### src/rtl/posit_round_norm_if.sv
// Bus bundle for the posit rounding stage: request fields in, rounded result out.
interface posit_round_norm_if #(
    parameter int unsigned IN_W  = 64,
    parameter int unsigned OUT_W = 32,
    parameter int unsigned K_W   = 6,
    parameter int unsigned ES    = 3
) ();
    logic             start;
    logic [IN_W-1:0]  shifted_mantissa;
    logic [K_W-1:0]   k_in;
    logic [ES-1:0]    exp_in;
    logic             sign_in;
    logic [1:0]       rnd_mode;
    logic [OUT_W-1:0] mantissa_out;
    logic [K_W-1:0]   k_final;
    logic [ES-1:0]    exp_final;
    logic             sign_final;
    logic             inexact;
    logic             overflow;
    logic             busy;
    logic             done;

    modport master (
        output start, shifted_mantissa, k_in, exp_in, sign_in, rnd_mode,
        input  mantissa_out, k_final, exp_final, sign_final, inexact, overflow, busy, done
    );

    modport slave (
        input  start, shifted_mantissa, k_in, exp_in, sign_in, rnd_mode,
        output mantissa_out, k_final, exp_final, sign_final, inexact, overflow, busy, done
    );
endinterface

### src/rtl/posit_round_norm.sv
// Posit rounding stage: truncates the normalised fraction with guard/sticky,
// applies the selected rounding mode, and ripples any carry into exp then k.
module posit_round_norm #(
    parameter int unsigned IN_W  = 64,
    parameter int unsigned OUT_W = 32,
    parameter int unsigned K_W   = 6,
    parameter int unsigned ES    = 3
) (
    input  logic               clk,
    input  logic               rst_n,
    posit_round_norm_if.slave  rn
);
    localparam logic [1:0] StIdle     = 2'd0;
    localparam logic [1:0] StRound    = 2'd1;
    localparam logic [1:0] StCarry    = 2'd2;
    localparam logic [1:0] StComplete = 2'd3;

    localparam logic [K_W-1:0] KMax = {1'b0, {(K_W-1){1'b1}}};

    logic [1:0]       state_q, state_d;
    logic             accept;

    // Captured request
    logic [IN_W-1:0]  sm_q;
    logic [K_W-1:0]   k_q;
    logic [ES-1:0]    exp_q;
    logic             sign_q;
    logic [1:0]       mode_q;

    // Rounded fraction with carry-out in the MSB
    logic [OUT_W:0]   sum_q, sum_d;
    logic             inexact_d;
    logic [OUT_W-1:0] trunc;
    logic             guard, sticky, inc;

    // Result registers
    logic [OUT_W-1:0] mant_q, mant_d;
    logic [K_W-1:0]   k_fin_q, k_fin_d;
    logic [ES-1:0]    exp_fin_q, exp_fin_d;
    logic             sign_fin_q;
    logic             inexact_q;
    logic             overflow_q, overflow_d;
    logic             done_q;

    assign accept = (state_q == StIdle) && rn.start;

    // Next-state: fixed four-step sequence, start only honoured in idle
    always_comb begin
        state_d = state_q;
        unique case (state_q)
            StIdle:     if (rn.start) state_d = StRound;
            StRound:    state_d = StCarry;
            StCarry:    state_d = StComplete;
            StComplete: state_d = StIdle;
            default:    state_d = StIdle;
        endcase
    end

    // Truncate, derive guard/sticky and the mode-dependent increment
    always_comb begin
        trunc  = sm_q[IN_W-1 -: OUT_W];
        guard  = sm_q[IN_W-OUT_W-1];
        sticky = |sm_q[IN_W-OUT_W-2:0];
        inc    = 1'b0;
        unique case (mode_q)
            2'b00:   inc = guard & (sticky | trunc[0]);
            2'b01:   inc = 1'b0;
            2'b10:   inc = (guard | sticky) & ~sign_q;
            2'b11:   inc = (guard | sticky) & sign_q;
            default: inc = 1'b0;
        endcase
        sum_d     = {1'b0, trunc} + {{OUT_W{1'b0}}, inc};
        inexact_d = guard | sticky;
    end

    // Carry ripple: fraction -> exponent -> regime, saturating at KMax
    always_comb begin
        mant_d     = sum_q[OUT_W-1:0];
        exp_fin_d  = exp_q;
        k_fin_d    = k_q;
        overflow_d = 1'b0;
        if (sum_q[OUT_W]) begin
            if (!(&exp_q)) begin
                mant_d    = '0;
                exp_fin_d = exp_q + ES'(1);
            end else if (k_q == KMax) begin
                mant_d     = '1;
                exp_fin_d  = '1;
                k_fin_d    = KMax;
                overflow_d = 1'b1;
            end else begin
                mant_d    = '0;
                exp_fin_d = '0;
                k_fin_d   = k_q + K_W'(1);
            end
        end
    end

    // State, capture and result registers
    always_ff @(posedge clk or negedge rst_n) begin
        if (!rst_n) begin
            state_q    <= StIdle;
            sm_q       <= '0;
            k_q        <= '0;
            exp_q      <= '0;
            sign_q     <= 1'b0;
            mode_q     <= 2'b00;
            sum_q      <= '0;
            mant_q     <= '0;
            k_fin_q    <= '0;
            exp_fin_q  <= '0;
            sign_fin_q <= 1'b0;
            inexact_q  <= 1'b0;
            overflow_q <= 1'b0;
            done_q     <= 1'b0;
        end else begin
            state_q <= state_d;
            done_q  <= (state_q == StComplete);
            if (accept) begin
                sm_q       <= rn.shifted_mantissa;
                k_q        <= rn.k_in;
                exp_q      <= rn.exp_in;
                sign_q     <= rn.sign_in;
                mode_q     <= rn.rnd_mode;
                inexact_q  <= 1'b0;
                overflow_q <= 1'b0;
            end
            if (state_q == StRound) begin
                sum_q     <= sum_d;
                inexact_q <= inexact_d;
            end
            if (state_q == StCarry) begin
                mant_q     <= mant_d;
                exp_fin_q  <= exp_fin_d;
                k_fin_q    <= k_fin_d;
                sign_fin_q <= sign_q;
                overflow_q <= overflow_d;
            end
        end
    end

    assign rn.mantissa_out = mant_q;
    assign rn.k_final      = k_fin_q;
    assign rn.exp_final    = exp_fin_q;
    assign rn.sign_final   = sign_fin_q;
    assign rn.inexact      = inexact_q;
    assign rn.overflow     = overflow_q;
    assign rn.busy         = (state_q != StIdle);
    assign rn.done         = done_q;
endmodule

### src/flat_wrapper.sv
// flat-port wrapper written by rule: the top's interface ports become plain ports
module posit_round_norm_flat 
#(
    parameter int unsigned IN_W  = 64,
    parameter int unsigned OUT_W = 32,
    parameter int unsigned K_W   = 6,
    parameter int unsigned ES    = 3
)
  (clk, rst_n, rn_start, rn_shifted_mantissa, rn_k_in, rn_exp_in, rn_sign_in, rn_rnd_mode, rn_mantissa_out, rn_k_final, rn_exp_final, rn_sign_final, rn_inexact, rn_overflow, rn_busy, rn_done);
  posit_round_norm_if #(.IN_W(IN_W), .OUT_W(OUT_W), .K_W(K_W), .ES(ES)) rn_i ();
  input  logic clk;
  input  logic rst_n;
  input wire logic [$bits(rn_i.start)-1:0] rn_start;
  input wire logic [$bits(rn_i.shifted_mantissa)-1:0] rn_shifted_mantissa;
  input wire logic [$bits(rn_i.k_in)-1:0] rn_k_in;
  input wire logic [$bits(rn_i.exp_in)-1:0] rn_exp_in;
  input wire logic [$bits(rn_i.sign_in)-1:0] rn_sign_in;
  input wire logic [$bits(rn_i.rnd_mode)-1:0] rn_rnd_mode;
  output wire logic [$bits(rn_i.mantissa_out)-1:0] rn_mantissa_out;
  output wire logic [$bits(rn_i.k_final)-1:0] rn_k_final;
  output wire logic [$bits(rn_i.exp_final)-1:0] rn_exp_final;
  output wire logic [$bits(rn_i.sign_final)-1:0] rn_sign_final;
  output wire logic [$bits(rn_i.inexact)-1:0] rn_inexact;
  output wire logic [$bits(rn_i.overflow)-1:0] rn_overflow;
  output wire logic [$bits(rn_i.busy)-1:0] rn_busy;
  output wire logic [$bits(rn_i.done)-1:0] rn_done;
  assign rn_i.start = rn_start;
  assign rn_i.shifted_mantissa = rn_shifted_mantissa;
  assign rn_i.k_in = rn_k_in;
  assign rn_i.exp_in = rn_exp_in;
  assign rn_i.sign_in = rn_sign_in;
  assign rn_i.rnd_mode = rn_rnd_mode;
  assign rn_mantissa_out = rn_i.mantissa_out;
  assign rn_k_final = rn_i.k_final;
  assign rn_exp_final = rn_i.exp_final;
  assign rn_sign_final = rn_i.sign_final;
  assign rn_inexact = rn_i.inexact;
  assign rn_overflow = rn_i.overflow;
  assign rn_busy = rn_i.busy;
  assign rn_done = rn_i.done;
  posit_round_norm #(.IN_W(IN_W), .OUT_W(OUT_W), .K_W(K_W), .ES(ES)) u_core (.clk(clk), .rst_n(rst_n), .rn(rn_i));
endmodule
### config.mk
export PLATFORM = ihp-sg13g2
export DESIGN_NAME = posit_round_norm_flat
export DESIGN_NICKNAME = d
export VERILOG_FILES = /design/src/rtl/posit_round_norm_if.sv /design/src/rtl/posit_round_norm.sv /design/src/flat_wrapper.sv
export SDC_FILE = /design/constraint.sdc
export NUM_CORES = 1
export LEC_CHECK = 0
export ABC_CLOCK_PERIOD_IN_PS = 1600
export BUFFER_PORTS_ARGS = -buffer_cell sg13g2_buf_2
export CORE_MARGIN = 20
export CORE_UTILIZATION = 45
export DETAILED_ROUTE_END_ITERATION = 8
export GPL_ROUTABILITY_DRIVEN = 1
export PLACE_DENSITY = 0.67
export SLEW_MARGIN = 0
export SYNTH_ARGS = -nofsm -noshare
export SYNTH_HDL_FRONTEND = slang
export SYNTH_SLANG_ARGS = --single-unit
export TNS_END_PERCENT = 30
### constraint.sdc
create_clock -name clk -period 1.6 [get_ports clk]
set_input_delay 0.16 -clock clk [delete_from_list [all_inputs] [get_ports clk]]
set_output_delay 0.16 -clock clk [all_outputs]
set_load 0.005 [all_outputs]
==> impl_metrics.yaml, run 1 <==
status:
  status: "complete, but fails checks"
  violations: "max-fanout violations"
clock_network:
  clkSlewWorstSetupHoldPaths_ns: 0.03
  ctsResizeCount: 0
  cts-root-buf: "buf_8"
  cts.sinks: 156
  clk-insertion-delay-late_ns: 0.38
  htreeDepth: 5
  clockBufferDepth: 3
  numCtsBuffers: 49
  tritoncts: "done"
layout:
  postLayoutCellArea_um2: 17400
  fillers: 1375
  diodes: 0
  syn_to_final_growth_pct: 33.2
  layout-drive-gt1-share_pct: 19.8
  nNetsFinal: 1050
detailed_routing:
  post_drt_wl_per_cell_um: 27.3
  final_antenna_net_count: 0
  num_vias: 5863
  viasPerCell: 6.03
  first_pass_iters: 4
  routed_wl_mm: 26.6
  drc: 0
  metal3_length_mm: 12.8
  drtIter0Drc: 313
  metal2_length_mm: 13.4
  highest_layer: "Metal4"
  metal4_length_um: 402
sta:
  tns_ns: 0
  setup_viol: 0
  period_minus_slack_ns: 1.48
  finalMaxSlewViolations: 0
  drv_fanout: 1
  skew_ns: 0.0148
  final_hold_viol_count: 0
  fmax_ghz: 0.674
  finalCritPeriodShare_pct: 92.7
  holdWs_ns: 0.147
  slew_headroom_pct: 88.0
  worstMarginPinSlew_ns: 0.301
  rsz0062_at_grt: "false"
critical_path:
  slowest_delay_ns: 0.22
  crit_top_cell: "and4_1"
  path_cells: "and4_1, and3_1, and4_1, a22oi_1, buf_8, buf_1, or4_1, nand3_1"
  crit_required_ns: 1.85
  crit_arrival_ns: 1.74
  worstSetupPathType: "reg -> reg"
  crit_slowest_cell: "dfrbpq_1"
  cp_max_fo: 8
  start_kind: "flop"
  endpoint_kind: "flop"
pwr:
  p_per_area_nw_per_um2: 980
  p_int_mw: 13.0
  clockPowerShare_pct: 25.1
  ir_worst_vdd_mv: 16.4
  swShare_pct: 23.6
  pwr-share-comb_pct: 22.7
  leakage_nw: 832
  seqPwrFrac_pct: 52.2
  p_switching_mw: 4.01
synth:
  ys_types: 30
  synth_cells: 670
  synth-seq-cells: 156
  yosys_warnings: 1
  syn_nets: 749
  ys.flop_type: "dfrbpq_1"
  syn_area_per_cell_um2: 19.5
  synth_seq_area_share_pct: 58.6
  synth_area_um2: 13000
floorplan:
  die_area_um2: 44200
  die_h_um: 210
  die_x_um: 210
  num_rows: 44
  nWellTaps: 0
  core_area_um2: 28300
  initial_core_util_pct: 46.1
  io_pins: 125
min_path:
  hold_class: "in -> async"
placement:
  io_buffers: 124
  hpwl_mm: 19.4
  dpl_cell_area_um2: 14600
  globalplace.congestion: 0.579
grt:
  grt_pass1_vias: 6321
  gr-usage-all-layers_pct: 8.01
  grt_max_degree: 17
  grt_pass1_wl_mm: 41.3
  grt_overflow: 0
  antenna_found_initial: 0
flow_run:
  cap_violations: 0
## critical path: cells and delay by family, from the launching register on
family	cells	cell delay (ns)
buffers and inverters	2	0.23
flip-flops	1	0.22
AND/OR/NAND/NOR	5	0.81
AO/OA/AOI/OAI	1	0.10
## registers in the layout (all words and copies together) (netlist names)
name	count
u_core.k_q	6
u_core.mode_q	2
u_core.rn.exp_final	3
u_core.exp_q	3
u_core.rn.k_final	6
u_core.state_q	2
u_core.rn.sign_final	1
u_core.rn.overflow	1
u_core.sign_q	1
u_core.sm_q	64
u_core.sum_q	33
u_core.rn.inexact	1
u_core.rn.mantissa_out	32
u_core.rn.done	1
## per-stage QoR
stage	cells	utilization, %	power (mW)	worst slack [ns]
2_1_floorplan	670	-	11.1	0.194
3_3_place_gp	841	51.6	12.5	0.137
3_5_place_dp	841	51.6	12.7	0.0846
4_1_cts	971	61.4	17.1	0.0693
5_1_grt	973	61.5	17.8	0.0121
6_report	973	61.5	17.0	0.117
## logic make-up after synthesis
logic type	after synthesis	share of synthesized area (%)
flip-flops	156	58.6
XOR/XNOR	16	1.78
multiplexers	77	10.7
buffers and inverters	94	4.98
AND/OR/NAND/NOR	220	15.8
AO/OA/AOI/OAI	107	8.12
## placed cells by master, fill, tap and decap left out, drive strengths merged
master / n
a21o: 4
a21oi: 20
a221oi: 1
a22oi: 38
and2: 24
and3: 2
and4: 6
buf: 271
dfrbpq: 156
dlygate4sd3: 77
inv: 49
mux2: 77
nand2: 52
nand2b: 37
nand3: 37
nand3b: 1
nand4: 16
nor2: 8
nor2b: 2
nor3: 10
nor4: 9
o21ai: 44
or2: 3
or4: 13
xnor2: 15
xor2: 1
## cells in the mapped netlist (8+ instances only)
cell type / number / area (um2)
a21oi_1: 20 / 181
a22oi_1: 38 / 412
and2_1: 24 / 218
buf_1: 41 / 298
dfrbpq_1: 156 / 7640
inv_1: 45 / 245
mux2_1: 76 / 1380
nand2_1: 52 / 377
nand2b_1: 37 / 336
nand3_1: 37 / 336
nand4_1: 16 / 174
nor2_1: 8 / 58.1
nor3_1: 10 / 90.7
nor4_1: 8 / 87.1
o21ai_1: 44 / 399
or4_1: 13 / 189
xnor2_1: 15 / 218
## cell type report
type	count	area (um2)	area share, %
Sequential cell	156	7640	44.0
Multi-Input combinational cell	420	4750	27.3
Timing Repair Buffer	299	3210	18.5
Clock buffer	49	1500	8.66
Inverter	45	245	1.41
Clock inverter	4	21.8	0.125
## worst paths after layout
check / startpoint / end / slack [ns] / cells past startpoint
min: rst_n / u_core.sum_q[32] / 0.15 / 2
max in group asynchronous: rst_n / u_core.k_q[4] / 0.98 / 4
max reg2reg: u_core.sm_q[36] / u_core.sum_q[26] / 0.12 / 8
min reg2reg: u_core.sum_q[2] / u_core.sum_q[2] / 0.28 / 2
min in group clk: u_core.sum_q[2] / u_core.sum_q[2] / 0.28 / 2
max: u_core.sm_q[36] / u_core.sum_q[26] / 0.12 / 8
## power by group through the flow
stage | registers [mW] | logic [mW] | clock network [mW]
after floorplan | 8.61 | 2.50 | 0
after CTS | 8.89 | 3.86 | 4.31
after global placement | 8.86 | 3.64 | 0
after detailed placement | 8.93 | 3.73 | 0
final | 8.89 | 3.86 | 4.27
after global routing | 9.07 | 4.29 | 4.48
## layer usage
layer | track usage, % | vias to the layer above
Metal1 | - | 3070
Metal2 | 18.6 | 2693
Metal3 | 13.9 | 100
Metal4 | 0.0499 | 0
Metal5 | 0 | -
## what timing repair did
item,CTS,global route
endpoints found under the setup margin,0,6
setup buffers,0,2
hold buffers,77,0
hold endpoints to repair,77,0
Note: power is estimated with default switching activity, not from simulation.
==> run 2: changes to the inputs <==
--- a/config.mk
+++ b/config.mk
@@ -12,6 +12,7 @@
 export DETAILED_ROUTE_END_ITERATION = 8
 export GPL_ROUTABILITY_DRIVEN = 1
 export PLACE_DENSITY = 0.67
+export REMOVE_ABC_BUFFERS = 1
 export SLEW_MARGIN = 0
 export SYNTH_ARGS = -nofsm -noshare
 export SYNTH_HDL_FRONTEND = slang
==> impl_metrics.yaml, run 2 (synthesis results as in run 1) <==
clock_network:
  clk-insertion-delay-late_ns: 0.37
  cts-root-buf: "buf_8"
  htreeDepth: 5
  clockBufferDepth: 3
  tritoncts: "done"
  cts.sinks: 156
  numCtsBuffers: 49
  clkSlewWorstSetupHoldPaths_ns: 0.03
grt:
  grt_pass1_wl_mm: 42.7
  grt_max_degree: 17
  gr-usage-all-layers_pct: 8.31
  grt_overflow: 0
  antenna_found_initial: 0
  grt_pass1_vias: 6280
detailed_routing:
  num_vias: 6026
  final_antenna_net_count: 0
  post_drt_wl_per_cell_um: 28.3
  metal4_length_um: 923
  routed_wl_mm: 27.6
  metal3_length_mm: 11.6
  drc: 0
  metal2_length_mm: 15.0
  viasPerCell: 6.17
  first_pass_iters: 4
  drtIter0Drc: 350
sta:
  holdWs_ns: 0.0550
  skew_ns: 0.00488
  finalMaxSlewViolations: 0
  fmax_ghz: 0.662
  rsz0062_at_grt: "false"
  final_hold_viol_count: 0
  setup_viol: 0
  period_minus_slack_ns: 1.51
  tns_ns: 0
  worstMarginPinSlew_ns: 0.466
  drv_fanout: 1
  slew_headroom_pct: 81.4
  finalCritPeriodShare_pct: 94.4
floorplan:
  die_h_um: 210
  io_pins: 125
  initial_core_util_pct: 46.1
  nWellTaps: 0
  core_area_um2: 28300
  die_x_um: 210
  die_area_um2: 44200
  num_rows: 44
critical_path:
  r2r_setup_slack_ns: 0.09
  worstSetupPathType: "reg -> reg"
  worst_r2r_endpoint: "u_core.sum_q[16]"
  crit_required_ns: 1.85
  endpoint_kind: "flop"
  worstReg2RegStart: "u_core.sm_q[35]"
  cp_max_fo: 8
  start_kind: "flop"
  r2r_cells: 8
  crit_arrival_ns: 1.76
layout:
  final_common_cell: "dfrbpq_1"
  syn_to_final_growth_pct: 33.2
  largest_reg_flops: 64
  most-common-layout-cells: "156 x dfrbpq_1, 136 x buf_2, 86 x buf_1, 77 x dlygate4sd3_1, 76 x mux2_1"
  layout-drive-gt1-share_pct: 19.9
  nNetsFinal: 1053
  top_register: "u_core.sm_q"
  diodes: 0
pwr:
  swShare_pct: 23.7
  p_int_mw: 13.0
  seqPwrFrac_pct: 52.3
  leakage_nw: 832
  p_per_area_nw_per_um2: 980
  power_mw: 17.0
  pwr-share-comb_pct: 22.6
  p_switching_mw: 4.04
  clockPowerShare_pct: 25.1
  ir_worst_vdd_mv: 18.6
placement:
  globalplace.congestion: 0.551
  io_buffers: 124
  hpwl_mm: 20.0
status:
  violations: "max-fanout violations"
  status: "complete, but fails checks"
flow_run:
  cap_violations: 0
min_path:
  hold_class: "in -> async"
run 2: changes by cell type in the layout (fill, tap and decap cells not counted), sizes merged:
cell  before  now
buf      271  274
run 2: worst max-delay path by stage:
| stage | cells past startpoint | end | start | slack, ns |
|---|---|---|---|---|
| floorplan | 3 | u_core.rn.exp_final[1] | u_core.state_q[0] | -0.71 |
| global placement | 7 | u_core.sum_q[8] | u_core.sm_q[14] | 0.10 |
| detailed placement | 7 | u_core.sum_q[7] | u_core.sm_q[14] | 0.03 |
| CTS | 7 | u_core.sum_q[7] | u_core.sm_q[14] | 0.01 |
| global route | 8 | u_core.sum_q[24] | u_core.sm_q[14] | 0.008 |
| finish | 8 | u_core.sum_q[16] | u_core.sm_q[35] | 0.09 |
run 2: layout make-up:
| class | instances | area, um2 |
|---|---|---|
| clock buffer | 49 | 1500 |
| inverter | 45 | 245 |
| clock inverter | 4 | 21.8 |
| timing repair buffer | 302 | 3170 |
| sequential | 156 | 7640 |
| fill | 1360 | 10900 |
| multi-input combinational | 420 | 4780 |
run 2: power by group through the flow:
stage	Sequential (mW)	Clock (mW)	Combinational, mW
3_3_place_gp	8.86	0	3.60
4_1_cts	8.90	4.32	3.85
6_report	8.90	4.26	3.85
3_5_place_dp	8.93	0	3.70
2_1_floorplan	8.67	0	2.44
5_1_grt	9.08	4.51	4.27
run 2: critical path, cell delays in order (launching register included):
cell and delay [ns]:
dfrbpq_1 0.23, and4_2 0.22, and3_1 0.17, and4_1 0.17, a22oi_1 0.10, buf_8 0.11
buf_1 0.12, or4_1 0.22, nand3_1 0.05
run 2: repair_timing:
item	in CTS	in global routing
endpoints found under the setup margin	0	28
endpoints found under the hold margin	77	0
gates resized for setup	0	6
setup buffers	0	2
hold buffers	77	0
run 2: metal layers:
layer   part of all wire (%)  global-route usage (%)  vias to the layer above
Metal5                  0.13                       0                        -
Metal3                    42                    12.4                      157
Metal4                   3.3                   0.249                        6
Metal2                    54                    21.6                     2772
Metal1                     -                       -                     3091
run 2: metrics by stage:
stage / setup WS [ns] / area, um2 / std cells / util (%)
floorplan: -0.707 / 12600 / 621 / -
global placement: 0.104 / 14500 / 844 / 51.4
detailed placement: 0.0259 / 14500 / 844 / 51.4
CTS: 0.00995 / 17300 / 974 / 61.2
global route: 0.00777 / 17400 / 976 / 61.4
finish: 0.0902 / 17400 / 976 / 61.4
==> run 3: changes to the inputs <==
--- a/config.mk
+++ b/config.mk
@@ -12,6 +12,7 @@
 export DETAILED_ROUTE_END_ITERATION = 8
 export GPL_ROUTABILITY_DRIVEN = 1
 export PLACE_DENSITY = 0.67
+export RECOVER_POWER = 25
 export REMOVE_ABC_BUFFERS = 1
 export SLEW_MARGIN = 0
 export SYNTH_ARGS = -nofsm -noshare
==> impl_metrics.yaml, run 3 (synthesis results as in run 1) <==
layout:
  top_register: "u_core.sm_q"
  fillers: 1365
  largest_reg_flops: 64
  most-common-layout-cells: "156 x dfrbpq_1, 130 x buf_2, 92 x buf_1, 77 x dlygate4sd3_1, 76 x mux2_1"
  multiInputGateArea_um2: 4780
  layout-drive-gt1-share_pct: 19.3
  nNetsFinal: 1053
  final_common_cell: "dfrbpq_1"
  diodes: 0
  syn_to_final_growth_pct: 33.1
  seq_area_um2: 7640
  final_util_pct: 61.4
sta:
  fmax_ghz: 0.662
  finalMaxSlewViolations: 0
  skew_ns: 0.00469
  holdWs_ns: 0.166
  drv_fanout: 1
  final_hold_viol_count: 0
  setup_viol: 0
  period_minus_slack_ns: 1.51
  worstMarginPinSlew_ns: 0.443
  finalCritPeriodShare_pct: 94.5
  slew_headroom_pct: 82.3
  rsz0062_at_grt: "false"
placement:
  io_buffers: 124
  globalplace.congestion: 0.551
  hpwl_mm: 20.0
clock_network:
  clk-insertion-delay-late_ns: 0.37
  cts-root-buf: "buf_8"
  numCtsBuffers: 49
  cts.sinks: 156
  htreeDepth: 5
  clkSlewWorstSetupHoldPaths_ns: 0.03
  clockBufferDepth: 3
  tritoncts: "done"
grt:
  grt_pass1_vias: 6280
  grt_max_degree: 17
  grt_pass1_wl_mm: 42.7
  grt_overflow: 0
  antenna_found_initial: 0
  gr-usage-all-layers_pct: 8.31
pwr:
  leakage_nw: 831
  p_per_area_nw_per_um2: 980
  power_mw: 17.0
  ir_worst_vdd_mv: 18.7
status:
  violations: "max-fanout violations"
  status: "complete, but fails checks"
flow_run:
  cap_violations: 0
detailed_routing:
  metal4_length_mm: 1.06
  routed_wl_mm: 27.6
  final_antenna_net_count: 0
  first_pass_iters: 4
  metal3_length_mm: 11.6
  drc: 0
  num_vias: 6000
  drtIter0Drc: 342
  metal2_length_mm: 14.9
  viasPerCell: 6.15
  post_drt_wl_per_cell_um: 28.3
critical_path:
  start_kind: "flop"
  slowest_delay_ns: 0.23
  crit_required_ns: 1.85
  crit_slowest_cell: "dfrbpq_1"
  endpoint_kind: "flop"
  path_cells: "and4_2, and3_1, and4_1, a22oi_1, buf_8, buf_1, or4_1, nand3_1"
  crit_arrival_ns: 1.76
  cp_max_fo: 8
  worstSetupPathType: "reg -> reg"
floorplan:
  num_rows: 44
  die_x_um: 210
  initial_core_util_pct: 46.1
  nWellTaps: 0
  io_pins: 125
  die_h_um: 210
  die_area_um2: 44200
  core_area_um2: 28300
min_path:
  hold_class: "in -> async"
[run 3: worst max-delay path, delay by kind of cell (launching register included)]
family	cells	cell delay, ns
and+or+nand+nor	5	0.83
DFF	1	0.23
AOI/OAI and AO/OA	1	0.10
buffers and inverters	2	0.23
[run 3: final cells by class]
class	instances	area share (%)
Sequential cell	156	44.0
Inverter	45	1.41
Multi-Input combinational cell	420	27.6
Timing Repair Buffer	302	18.2
Clock buffer	49	8.67
Clock inverter	4	0.125
[run 3: path summary, 6_finish.rpt]
path / from / slack (ns) / cells past startpoint / end
setup / recovery: u_core.sm_q[35] / 0.09 / 8 / u_core.sum_q[16]
hold / removal: rst_n / 0.17 / 1 / u_core.sm_q[15]
setup reg to reg: u_core.sm_q[35] / 0.09 / 8 / u_core.sum_q[16]
hold reg to reg: u_core.rn.exp_final[2] / 0.28 / 2 / u_core.rn.exp_final[2]
max in group asynchronous: rst_n / 0.67 / 4 / u_core.rn.mantissa_out[24]
min in group clk: u_core.rn.exp_final[2] / 0.28 / 2 / u_core.rn.exp_final[2]
[run 3: where the power goes]
group	total (mW)	internal (mW)	switching, mW
Sequential	8.90	7.99	0.913
Combinational	3.84	2.01	1.83
Clock	4.26	2.97	1.29
Total	17.0	13.0	4.03
[run 3: through the flow]
stage	setup WS [ns]	area [um2]	TNS, ns	instances
after global placement	0.104	14500	0	844
after global routing	0.00777	17400	0	976
final	0.0888	17400	0	976
after CTS	0.00995	17300	0	974
after detailed placement	0.0259	14500	0	844
after floorplan	-0.707	12600	-51.26	621
[run 3: routing by layer]
metal	vias up	global-route usage, %	share of wire (%)
Metal1	3090	-	-
Metal2	2743	21.6	54
Metal4	2	0.249	3.8
Metal3	165	12.4	42
Metal5	-	0	0.080
[run 3: timing repair]
item	in CTS	in global routing
resized for setup	0	6
endpoints found under the setup margin	0	28
hold buffers	77	0
setup buffers	0	2
endpoints found under the hold margin	77	0
